**src/rtl/cep_noc_serializer_if.sv**
```systemverilog
// Handshake bundle between CEP reassembly (package source), the serializer and the NoC injection port.
interface cep_noc_serializer_if #(
    parameter int NOC_WIDTH = 64
);
    localparam int CEP_DATA_WIDTH = 8 * NOC_WIDTH;

    logic                      cep_val;
    logic [CEP_DATA_WIDTH-1:0] cep_data;
    logic                      cep_rdy;
    logic                      noc_val;
    logic [NOC_WIDTH-1:0]      noc_data;
    logic                      noc_rdy;

    // master: package source plus NoC sink; slave: the serializer itself
    modport master (output cep_val, cep_data, noc_rdy, input cep_rdy, noc_val, noc_data);
    modport slave  (input cep_val, cep_data, noc_rdy, output cep_rdy, noc_val, noc_data);
endinterface

```
**src/rtl/cep_noc_serializer.sv**
```systemverilog
// Buffers one CEP package and replays it as a P-Mesh NoC message, one 64-bit flit per handshake.
// CEP word 0: [7:0] msg_type [15:8] mshrid [19:16] length [20] is_req [34:21] dst_chipid
//   [42:35] dst_x [50:43] dst_y [54:51] dst_fbits [56:55] mesi [58:57] subline_id [59] last_subline
// Request word 1: [47:0] addr [50:48] data_size [51] cache_type [55:52] subline_vector
// Request word 2: [13:0] src_chipid [21:14] src_x [29:22] src_y [33:30] src_fbits
module cep_noc_serializer #(
    parameter int NOC_WIDTH    = 64,
    parameter int MAX_REQ_LEN  = 7,
    parameter int MAX_RESP_LEN = 7
) (
    input  logic                clk,
    input  logic                rst,
    cep_noc_serializer_if.slave bus,
    output logic                len_err,
    output logic                busy
);
    localparam int         NWORDS   = 8;
    localparam logic [3:0] REQ_CAP  = 4'(MAX_REQ_LEN);
    localparam logic [3:0] RESP_CAP = 4'(MAX_RESP_LEN);

    typedef enum logic [2:0] {IDLE, HDR1, HDR2, HDR3, DATA} state_t;

    state_t               state, state_nxt;
    logic [NOC_WIDTH-1:0] buf_q [NWORDS];
    logic                 is_req_q;
    logic [2:0]           len_eff_q, ndata_q, cnt_q;
    logic                 len_err_q;

    logic       accept, noc_fire, last_flit;
    logic [3:0] in_len, in_cap, in_len_eff;
    logic       in_is_req, in_over;
    logic [2:0] in_ndata, word_idx;
    logic [NOC_WIDTH-1:0] hdr1, hdr2, hdr3;

    assign in_len     = bus.cep_data[19:16];
    assign in_is_req  = bus.cep_data[20];
    assign in_cap     = in_is_req ? REQ_CAP : RESP_CAP;
    assign in_over    = in_len > in_cap;
    assign in_len_eff = in_over ? in_cap : in_len;
    // Requests spend two length units on HDR2/HDR3; a shorter request carries no data at all.
    assign in_ndata   = !in_is_req ? in_len_eff[2:0]
                      : (in_len_eff < 4'd2) ? 3'd0 : 3'(in_len_eff - 4'd2);

    // noc_fire uses the registered state, keeping noc_val free of any input path.
    assign noc_fire  = (state != IDLE) && bus.noc_rdy;
    assign last_flit = (state == HDR1) ? (is_req_q ? (len_eff_q < 3'd2) : (len_eff_q == 3'd0))
                     : (state == HDR3) ? (ndata_q == 3'd0)
                     : (state == DATA) ? (cnt_q == ndata_q - 3'd1)
                     : 1'b0;
    assign accept    = bus.cep_val && bus.cep_rdy;

    always_ff @(posedge clk) begin
        if (rst) begin
            state <= IDLE;
        end else begin
            state <= state_nxt; // NOTE: non-blocking so every flop samples pre-edge values.
        end
    end

    always_comb begin
        state_nxt = state; // NOTE: default first so no path leaves state_nxt unassigned (no latch).
        if (state == IDLE) begin
            if (accept) state_nxt = HDR1;
        end else if (noc_fire) begin
            if (last_flit) begin
                state_nxt = accept ? HDR1 : IDLE;
            end else begin
                case (state)
                    HDR1:    state_nxt = is_req_q ? HDR2 : DATA;
                    HDR2:    state_nxt = HDR3;
                    HDR3:    state_nxt = DATA;
                    default: state_nxt = state;
                endcase
            end
        end
    end

    assign bus.noc_val = (state != IDLE);
    assign busy        = (state != IDLE);
    assign bus.cep_rdy = (state == IDLE) || (noc_fire && last_flit);
    assign len_err     = len_err_q;

    assign word_idx = is_req_q ? (cnt_q + 3'd3) : (cnt_q + 3'd1);
    assign hdr1 = {buf_q[0][34:21], buf_q[0][42:35], buf_q[0][50:43], buf_q[0][54:51],
                   5'd0, len_eff_q, buf_q[0][7:0], buf_q[0][15:8],
                   1'b0, buf_q[0][56:55], buf_q[0][58:57], buf_q[0][59]};
    assign hdr2 = {buf_q[1][47:0], 8'd0, buf_q[1][50:48], buf_q[1][51], buf_q[1][55:52]};
    assign hdr3 = {buf_q[2][13:0], buf_q[2][21:14], buf_q[2][29:22], buf_q[2][33:30], 30'd0};

    always_comb begin
        bus.noc_data = '0;
        case (state)
            HDR1:    bus.noc_data = hdr1;
            HDR2:    bus.noc_data = hdr2;
            HDR3:    bus.noc_data = hdr3;
            DATA:    bus.noc_data = buf_q[word_idx];
            default: bus.noc_data = '0;
        endcase
    end

    always_ff @(posedge clk) begin
        if (rst) begin
            // NOTE: the package buffer is cleared on reset so an aborted message leaves nothing behind.
            for (int i = 0; i < NWORDS; i++) buf_q[i] <= '0;
            is_req_q  <= 1'b0;
            len_eff_q <= '0;
            ndata_q   <= '0;
            cnt_q     <= '0;
            len_err_q <= 1'b0;
        end else begin
            len_err_q <= accept && in_over;
            if (accept) begin
                for (int i = 0; i < NWORDS; i++) buf_q[i] <= bus.cep_data[i*NOC_WIDTH +: NOC_WIDTH];
                is_req_q  <= in_is_req;
                len_eff_q <= in_len_eff[2:0];
                ndata_q   <= in_ndata;
                cnt_q     <= '0;
            end else if (noc_fire && state == DATA) begin
                cnt_q <= cnt_q + 3'd1;
            end
        end
    end

    // Header bits that are consumed at accept time or never forwarded.
    logic unused_bits;
    assign unused_bits = ^{buf_q[0][63:60], buf_q[0][20:16], buf_q[1][63:56], buf_q[2][63:34]};
endmodule

```
**src/flat_wrapper.sv**
```systemverilog
// flat-port wrapper written by rule: the top's interface ports become plain ports
module cep_noc_serializer_flat 
#(
    parameter int NOC_WIDTH    = 64,
    parameter int MAX_REQ_LEN  = 7,
    parameter int MAX_RESP_LEN = 7
)
  (clk, rst, len_err, busy, bus_cep_val, bus_cep_data, bus_noc_rdy, bus_cep_rdy, bus_noc_val, bus_noc_data);
  cep_noc_serializer_if #(.NOC_WIDTH(NOC_WIDTH)) bus_i ();
  input  logic clk;
  input  logic rst;
  output logic len_err;
  output logic busy;
  input wire logic [$bits(bus_i.cep_val)-1:0] bus_cep_val;
  input wire logic [$bits(bus_i.cep_data)-1:0] bus_cep_data;
  input wire logic [$bits(bus_i.noc_rdy)-1:0] bus_noc_rdy;
  output wire logic [$bits(bus_i.cep_rdy)-1:0] bus_cep_rdy;
  output wire logic [$bits(bus_i.noc_val)-1:0] bus_noc_val;
  output wire logic [$bits(bus_i.noc_data)-1:0] bus_noc_data;
  assign bus_i.cep_val = bus_cep_val;
  assign bus_i.cep_data = bus_cep_data;
  assign bus_i.noc_rdy = bus_noc_rdy;
  assign bus_cep_rdy = bus_i.cep_rdy;
  assign bus_noc_val = bus_i.noc_val;
  assign bus_noc_data = bus_i.noc_data;
  cep_noc_serializer #(.NOC_WIDTH(NOC_WIDTH), .MAX_REQ_LEN(MAX_REQ_LEN), .MAX_RESP_LEN(MAX_RESP_LEN)) u_core (.clk(clk), .rst(rst), .bus(bus_i), .len_err(len_err), .busy(busy));
endmodule
```
**config.mk**
```make
export PLATFORM = asap7
export DESIGN_NAME = cep_noc_serializer_flat
export DESIGN_NICKNAME = d
export VERILOG_FILES = /design/src/rtl/cep_noc_serializer_if.sv /design/src/rtl/cep_noc_serializer.sv /design/src/flat_wrapper.sv
export SDC_FILE = /design/constraint.sdc
export NUM_CORES = 1
export LEC_CHECK = 0
export ABC_AREA = 1
export BUFFER_PORTS_ARGS = -buffer_cell BUFx3_ASAP7_75t_R
export CELL_PAD_IN_SITES_DETAIL_PLACEMENT = 0
export CELL_PAD_IN_SITES_GLOBAL_PLACEMENT = 1
export CORE_MARGIN = 0.75
export CORE_UTILIZATION = 48
export CORNER = WC
export DETAILED_ROUTE_END_ITERATION = 8
export GPL_TIMING_DRIVEN = 0
export PLACE_DENSITY = 0.83
export SLEW_MARGIN = 25
export SYNTH_ARGS = -nofsm -noshare
export SYNTH_HDL_FRONTEND = slang
export SYNTH_SLANG_ARGS = --single-unit
```
**constraint.sdc**
```tcl
# times in ps, capacitances in fF
create_clock -name clk -period 650 [get_ports clk]
set_clock_uncertainty 5 [all_clocks]
set_input_delay 32.5 -clock clk [delete_from_list [all_inputs] [get_ports clk]]
set_output_delay 32.5 -clock clk [all_outputs]
set_load 1 [all_outputs]
```
; ---- Yosys cells after proc, flatten, opt, wreduce, memory -nomap -nowiden
; Memory sizes are Yosys's and may differ from the RTL's.
; Index checks and enable logic that the tools add are counted.
; W data, S select, Z words.
[op_classes]
magnitude_cmp = 3
reduce_logical = 14
eq_ne = 6
muxes = 29
add_sub_neg = 4
bitwise = 8
[op_table]
columns = operator, count
row1 = $mux W64, 8
row2 = $pmux W64 S4, 1
row3 = $mux W3, 8
row4 = $mux W1, 10
row5 = $logic_not A3 Y1, 3
row6 = $pmux W3 S3, 1
row7 = $or A1 B1 Y1, 8
row8 = $eq A3 B2 Y1 const B, 2
row9 = $logic_and A1 B1 Y1, 5
row10 = $reduce_bool A5 Y1, 1
row11 = $gt A4 B3 Y1 const B, 1
row12 = $lt A4 B2 Y1 const B, 1
row13 = $mux W4, 1
row14 = $add A3 B1 Y3 const B, 1
row15 = $add A3 B2 Y3 const B, 1
row16 = $eq A3 B1 Y1 const B, 1
row17 = $eq A3 B3 Y1, 1
row18 = $eq A3 B3 Y1 const B, 1
row19 = $lt A3 B2 Y1 const B, 1
row20 = $reduce_and A3 Y1, 1
row21 = $reduce_bool A3 Y1, 1
row22 = $sub A3 B1 Y3 const B, 1
row23 = $sub A3 B2 Y3 const B, 1
row24 = $ne A2 B1 Y1 const B, 1
row25 = other kinds (3), 3
[word_totals]
input_bits = 516
regBits = 14
ramBits = 512
out_inout_bits = 68
mem_count = 1
wordCells = 71
[memory_table]
columns = name, depth, width, rd, rd_clocked_by_memory_dff, wr, line_no
row1 = u_core.buf_q, 8, 64, 4, 0, 8, cep_noc_serializer.sv:24  ; logic [NOC_WIDTH-1:0] buf_q [NWORDS];

; ---- Longest topological paths before layout
[logic_depth]
depth_word = 12
depth_mapped = 13
depth_no_buf = 10

; ---- Worst setup path before layout
; No wires, ideal clock.
[synth_path]
kind = reg2reg
startpoint = register u_core.state[1]
endpoint = memory u_core.buf_q[6][29]
setup_slack_ps = 149.6
arrival_time_ps = 465.4
stages_incl_launch_ff = 13
setup_ps = 30.0
synth_period_minus_slack_ps = 500.4
required_ps = 615.0
n_path_buf = 3
path_cell_list = DFFHQNx1 INVx2 NAND2x2 NOR2x2 AND2x2 AOI21x1 AOI21x1 OAI21x1 BUFx6f BUFx12f BUFx12f NAND3x2 NAND2x2
[synth_rtl]
columns = element, line_no
row1 = start: declaration, cep_noc_serializer.sv:23  ; state_t state, state_nxt;
row2 = start signal: assignment, cep_noc_serializer.sv:56  ; state <= state_nxt;
row3 = end: declaration, cep_noc_serializer.sv:24

; ---- Worst setup path after layout
[layout_path]
startpoint = register u_core.cnt_q[0]
endpoint = output port bus_noc_data[17]
[layout_between]
elab_chain_cells = 4
word_cells_on_any_way = 5
cone_classes = add/sub: 2 / mux: 2 / memory: 1
[layout_rtl]
columns = element, line_no
row1 = start: declaration, cep_noc_serializer.sv:26  ; logic [2:0] len_eff_q, ndata_q, cnt_q;
row2 = start signal: assignment, cep_noc_serializer.sv:119  ; cnt_q <= cnt_q + 3'd1;
row3 = $add A3 B1 Y3 or $add A3 B2 Y3 (tied branches), cep_noc_serializer.sv:83  ; assign word_idx = is_req_q ? (cnt_q + 3'd3) : (cnt_q + 3'd1);
row4 = $mux W3 *, cep_noc_serializer.sv:83
row5 = $mem_v2 Z8 W64 *, -
row6 = $pmux W64 S4 *, cep_noc_serializer.sv:92  ; case (state)
row7 = end: declaration, flat_wrapper.sv:19  ; output wire logic [$bits(bus_i.noc_data)-1:0] bus_noc_data;
; Mark *: on every way between the ends. The rest lies on a longest branch, timed or not.

==> summary.md <==
| Metric | Value |
|---|---|
| Root Driver | `BUFx8` |
| Overall power | `about 4.6 mW` |
| Fraction of registers with async set/reset | `0%` |
| #FFs+latches synth | `between 500 and 600` |
| Register Area | `about 150 µm²` |
| Minimum clock period | `about 660 ps` |
| Post-synth top flop | `DFFHQNx1` |
| CTS tree | `done` |
| Gr usage total | `about 16%` |
| First-pass GRT wire length | `approximately 26000 µm` |
| Final ANT Viol Nets | `0` |
| Layout net count | `slightly above 7000` |
| Synth area leader | `DFFHQNx1` |
| WL M2 | `~6800 µm` |
| Final global-route overflow total | `0` |
| Syn_nets | `about 4700` |
| DR WL M4 | `between 2000 and 2500 µm` |
| Synth cell types | `33` |
| P_leak | `about 11000 nW` |
| Clock slew at reported path FFs | `between 20 and 25 ps` |
| DP HPWL | `about 15000 µm` |
| Die Area | `~1400 µm²` |
| Worst EP arrival | `approximately 620 ps` |
| Pin count of the biggest net entering global routing | `23` |
| Max Slew Vio Count | `0` |
| Worst Reg-to-Reg Cells | `15` |
| WL M3 | `a little under 10000 µm` |
| Outcome | `finished with violations` |
| Cts bufs inserted | `35` |
| Pwr dens | `around 5700 nW/µm²` |
| Top Metal Used | `M7` |
| CP Launch Type | `register` |
| Worst r2r src | `u_core.state[1]` |
| Post-route insts no fill | `6991` |
| Max clock buf depth | `3` |
| Via count | `between 40000 and 50000` |
| HP Start | `bus_cep_data[149]` |
| VDD IR max | `0.002798 V` |
| DRT iter0 DRCs | `roughly 740` |
| Pre-CTS WS | `about 8.3 ps` |
| Routed WL per cell | `2.809 µm` |
| Ratio of final minimum period to clock period | `101.6%` |
| Top-area cell type share of the netlist area | `25.53%` |
| Final setup margin | `-10.52 ps` |
| Top cells by area, synth | `DFFHQNx1 (26%), NAND3x1 (18%), NAND3x2 (11%)` |
| # DRC | `0` |
| Clk Latency, worst-skew pair | `140 ps` |
| Core ar. | `approximately 1200 µm²` |
| Failing checks | `negative setup slack` |
| Htree depth | `2` |
| Synth-to-layout area growth | `35.85%` |
| Placed cell area | `between 600 and 700 µm²` |
| # rows | `130` |
| Number of global-route vias before repair | `slightly above 40000` |
| CP max FO | `12` |
| Worst r2r dst | `u_core.buf_q[4][31]` |
| Cells on Worst Hold Path | `6` |
| DR pass1 iterations | `4` |
| Die Width | `36.88 µm` |
| Worst reg2reg setup slack | `roughly 11 ps` |
| FMAX | `1514 MHz` |
| Crit end category | `primary output` |
| Critical path class | `reg -> out` |
| Clk sink count | `about 530` |
| Mapped cell area | `between 600 and 700 µm²` |
| Required @ worst endpoint | `between 600 and 700 ps` |
| Finished Cell Area | `between 800 and 900 µm²` |
| Syn avg cell area | `roughly 0.14 µm²` |
| Starting Density | `48.40%` |
| # port buffers | `just under 600` |
| Multi-input gate area | `~380 µm²` |
| Setup TNS | `-70.37 ps` |
| Die extent in y | `36.88 µm` |
| Fillers | `between 5000 and 6000` |
| Cell count after placement | `roughly 5100` |
| Synth Instances | `~4200` |
| Yosys warnings | `1` |
| WHS | `between 4 and 5 ps` |
| Final Util | `around 66%` |
| Final wirelength | `19640 µm` |
| Vias per cell | `around 7` |
| Hold worst-path end | `u_core.buf_q[2][21]` |
| Max cap viols | `0` |
| Sequential share of the synthesized area | `roughly a quarter` |
| Num ports | `slightly below 600` |
| Placer Congestion | `about 0.64` |
| Most frequent cells after synthesis | `NAND3x1 (680), INVx1 (538), DFFHQNx1 (526)` |
| Slew HR | `between 40% and 50%` |
| Slew @ Worst Pin | `162.0 ps` |
| Final hold violations | `0` |
| Setup violators final | `18` |
| Antenna Cells | `0` |
| RSZ-0062 raised after global routing | `yes` |
| Ratio of cells with drive above 1 in the final layout | `roughly three fifths` |
| HP Class | `in -> reg` |
| Count leader, synth | `NAND3x1` |
power by group:
part / internal [mW] / leakage (nW) / switching (mW)
logic: 1.22 / 8810 / 1.58
registers: 1.08 / 1430 / 0.0903
clock network: 0.359 / 314 / 0.299
worst max-delay path, stage by stage (launching register included):
cell and delay, ps:
DFFHQNx1 80, BUFx6f 38, BUFx12f 32, BUFx12f 36, BUFx12f 38, NAND2x1 21, OA21x2 42, NAND2x1 15
OA211x2 62, OAI21x1 33, NAND2x1 29, BUFx3 35
state kept, by name, summed over array words and instances (netlist names):
register          cells
u_core.len_err        1
u_core.cnt_q          3
u_core.len_eff_q      3
u_core.is_req_q       1
u_core.ndata_q        3
u_core.state          3
u_core.buf_q        512
cell families after synthesis:
| kind of cell | after synthesis | synth area share [%] |
|---|---|---|
| and+or+nand+nor | 1940 | 48.22 |
| buffers and inverters | 913 | 12.01 |
| AOI/OAI and AO/OA | 806 | 14.00 |
| DFF | 526 | 25.53 |
| xor gates and xnor gates | 8 | 0.2184 |
| adders and majority gates | 1 | 0.02184 |
area by class of cell:
class                   instances  area share (%)
multi-input cells            2755           46.00
flip-flops and latches        526           18.79
plain buffers                 370           6.646
clock buffers                  52           1.713
repair buffers               2410           22.62
inverters                     543           2.929
clock inverters                 9          0.1286
well taps                     326           1.165
timing repair:
| action | CTS | global route |
|---|---|---|
| gates resized for setup | 193 | 27 |
| pin swaps | 3 | 5 |
| setup endpoints to repair | 64 | 111 |
| setup buffers | 9 | 3 |
| hold buffers | 1038 | 774 |
| hold endpoints to repair | 524 | 258 |
| gates cloned | 1 | 3 |
worst max path at each step:
stage	cells past startpoint	to	start
floorplan	12	u_core.buf_q[6][29]	u_core.state[1]
global placement	11	bus_noc_data[49]	u_core.cnt_q[1]
detailed placement	11	bus_noc_data[49]	u_core.cnt_q[1]
CTS	10	bus_noc_data[19]	u_core.cnt_q[0]
global route	11	bus_noc_data[34]	u_core.cnt_q[0]
finish	11	bus_noc_data[17]	u_core.cnt_q[0]
cells in the final DEF, fill, tap and decap left out, types with 5 or more instances in the layout:
master    netlist  final
BUFx2         202   1942
NAND3x1       680    680
BUFx3          16    623
INVx1         538    536
DFFHQNx1      526    526
NAND2x2       436    436
NOR2x1        310    306
AO21x1        248    248
OA21x2        243    243
NAND3x2       220    220
OAI21x1       199    199
NAND2x1       154    154
AND2x2        133    133
BUFx12f        98    113
AOI21x1        50     50
BUFx6f         16     46
BUFx16f         0     32
BUFx4f          5     30
AO22x1         23     23
BUFx4          17     18
BUFx5          16     16
AOI22x1        16     16
OA211x2        15     15
AO32x1         11     11
INVx2           5      5
NOR2x2          1      5
XOR2x2          5      5
BUFx8           0      5
routing by layer:
layer / up-vias / GRT usage [%]
M1: 18182 / -
M2: 26960 / 36.89
M3: 3367 / 33.19
M4: 512 / 4.528
M5: 7 / 4.079
M6: 2 / 0
M7: - / 0.06937
Note: power is estimated with default switching activity, not from simulation.
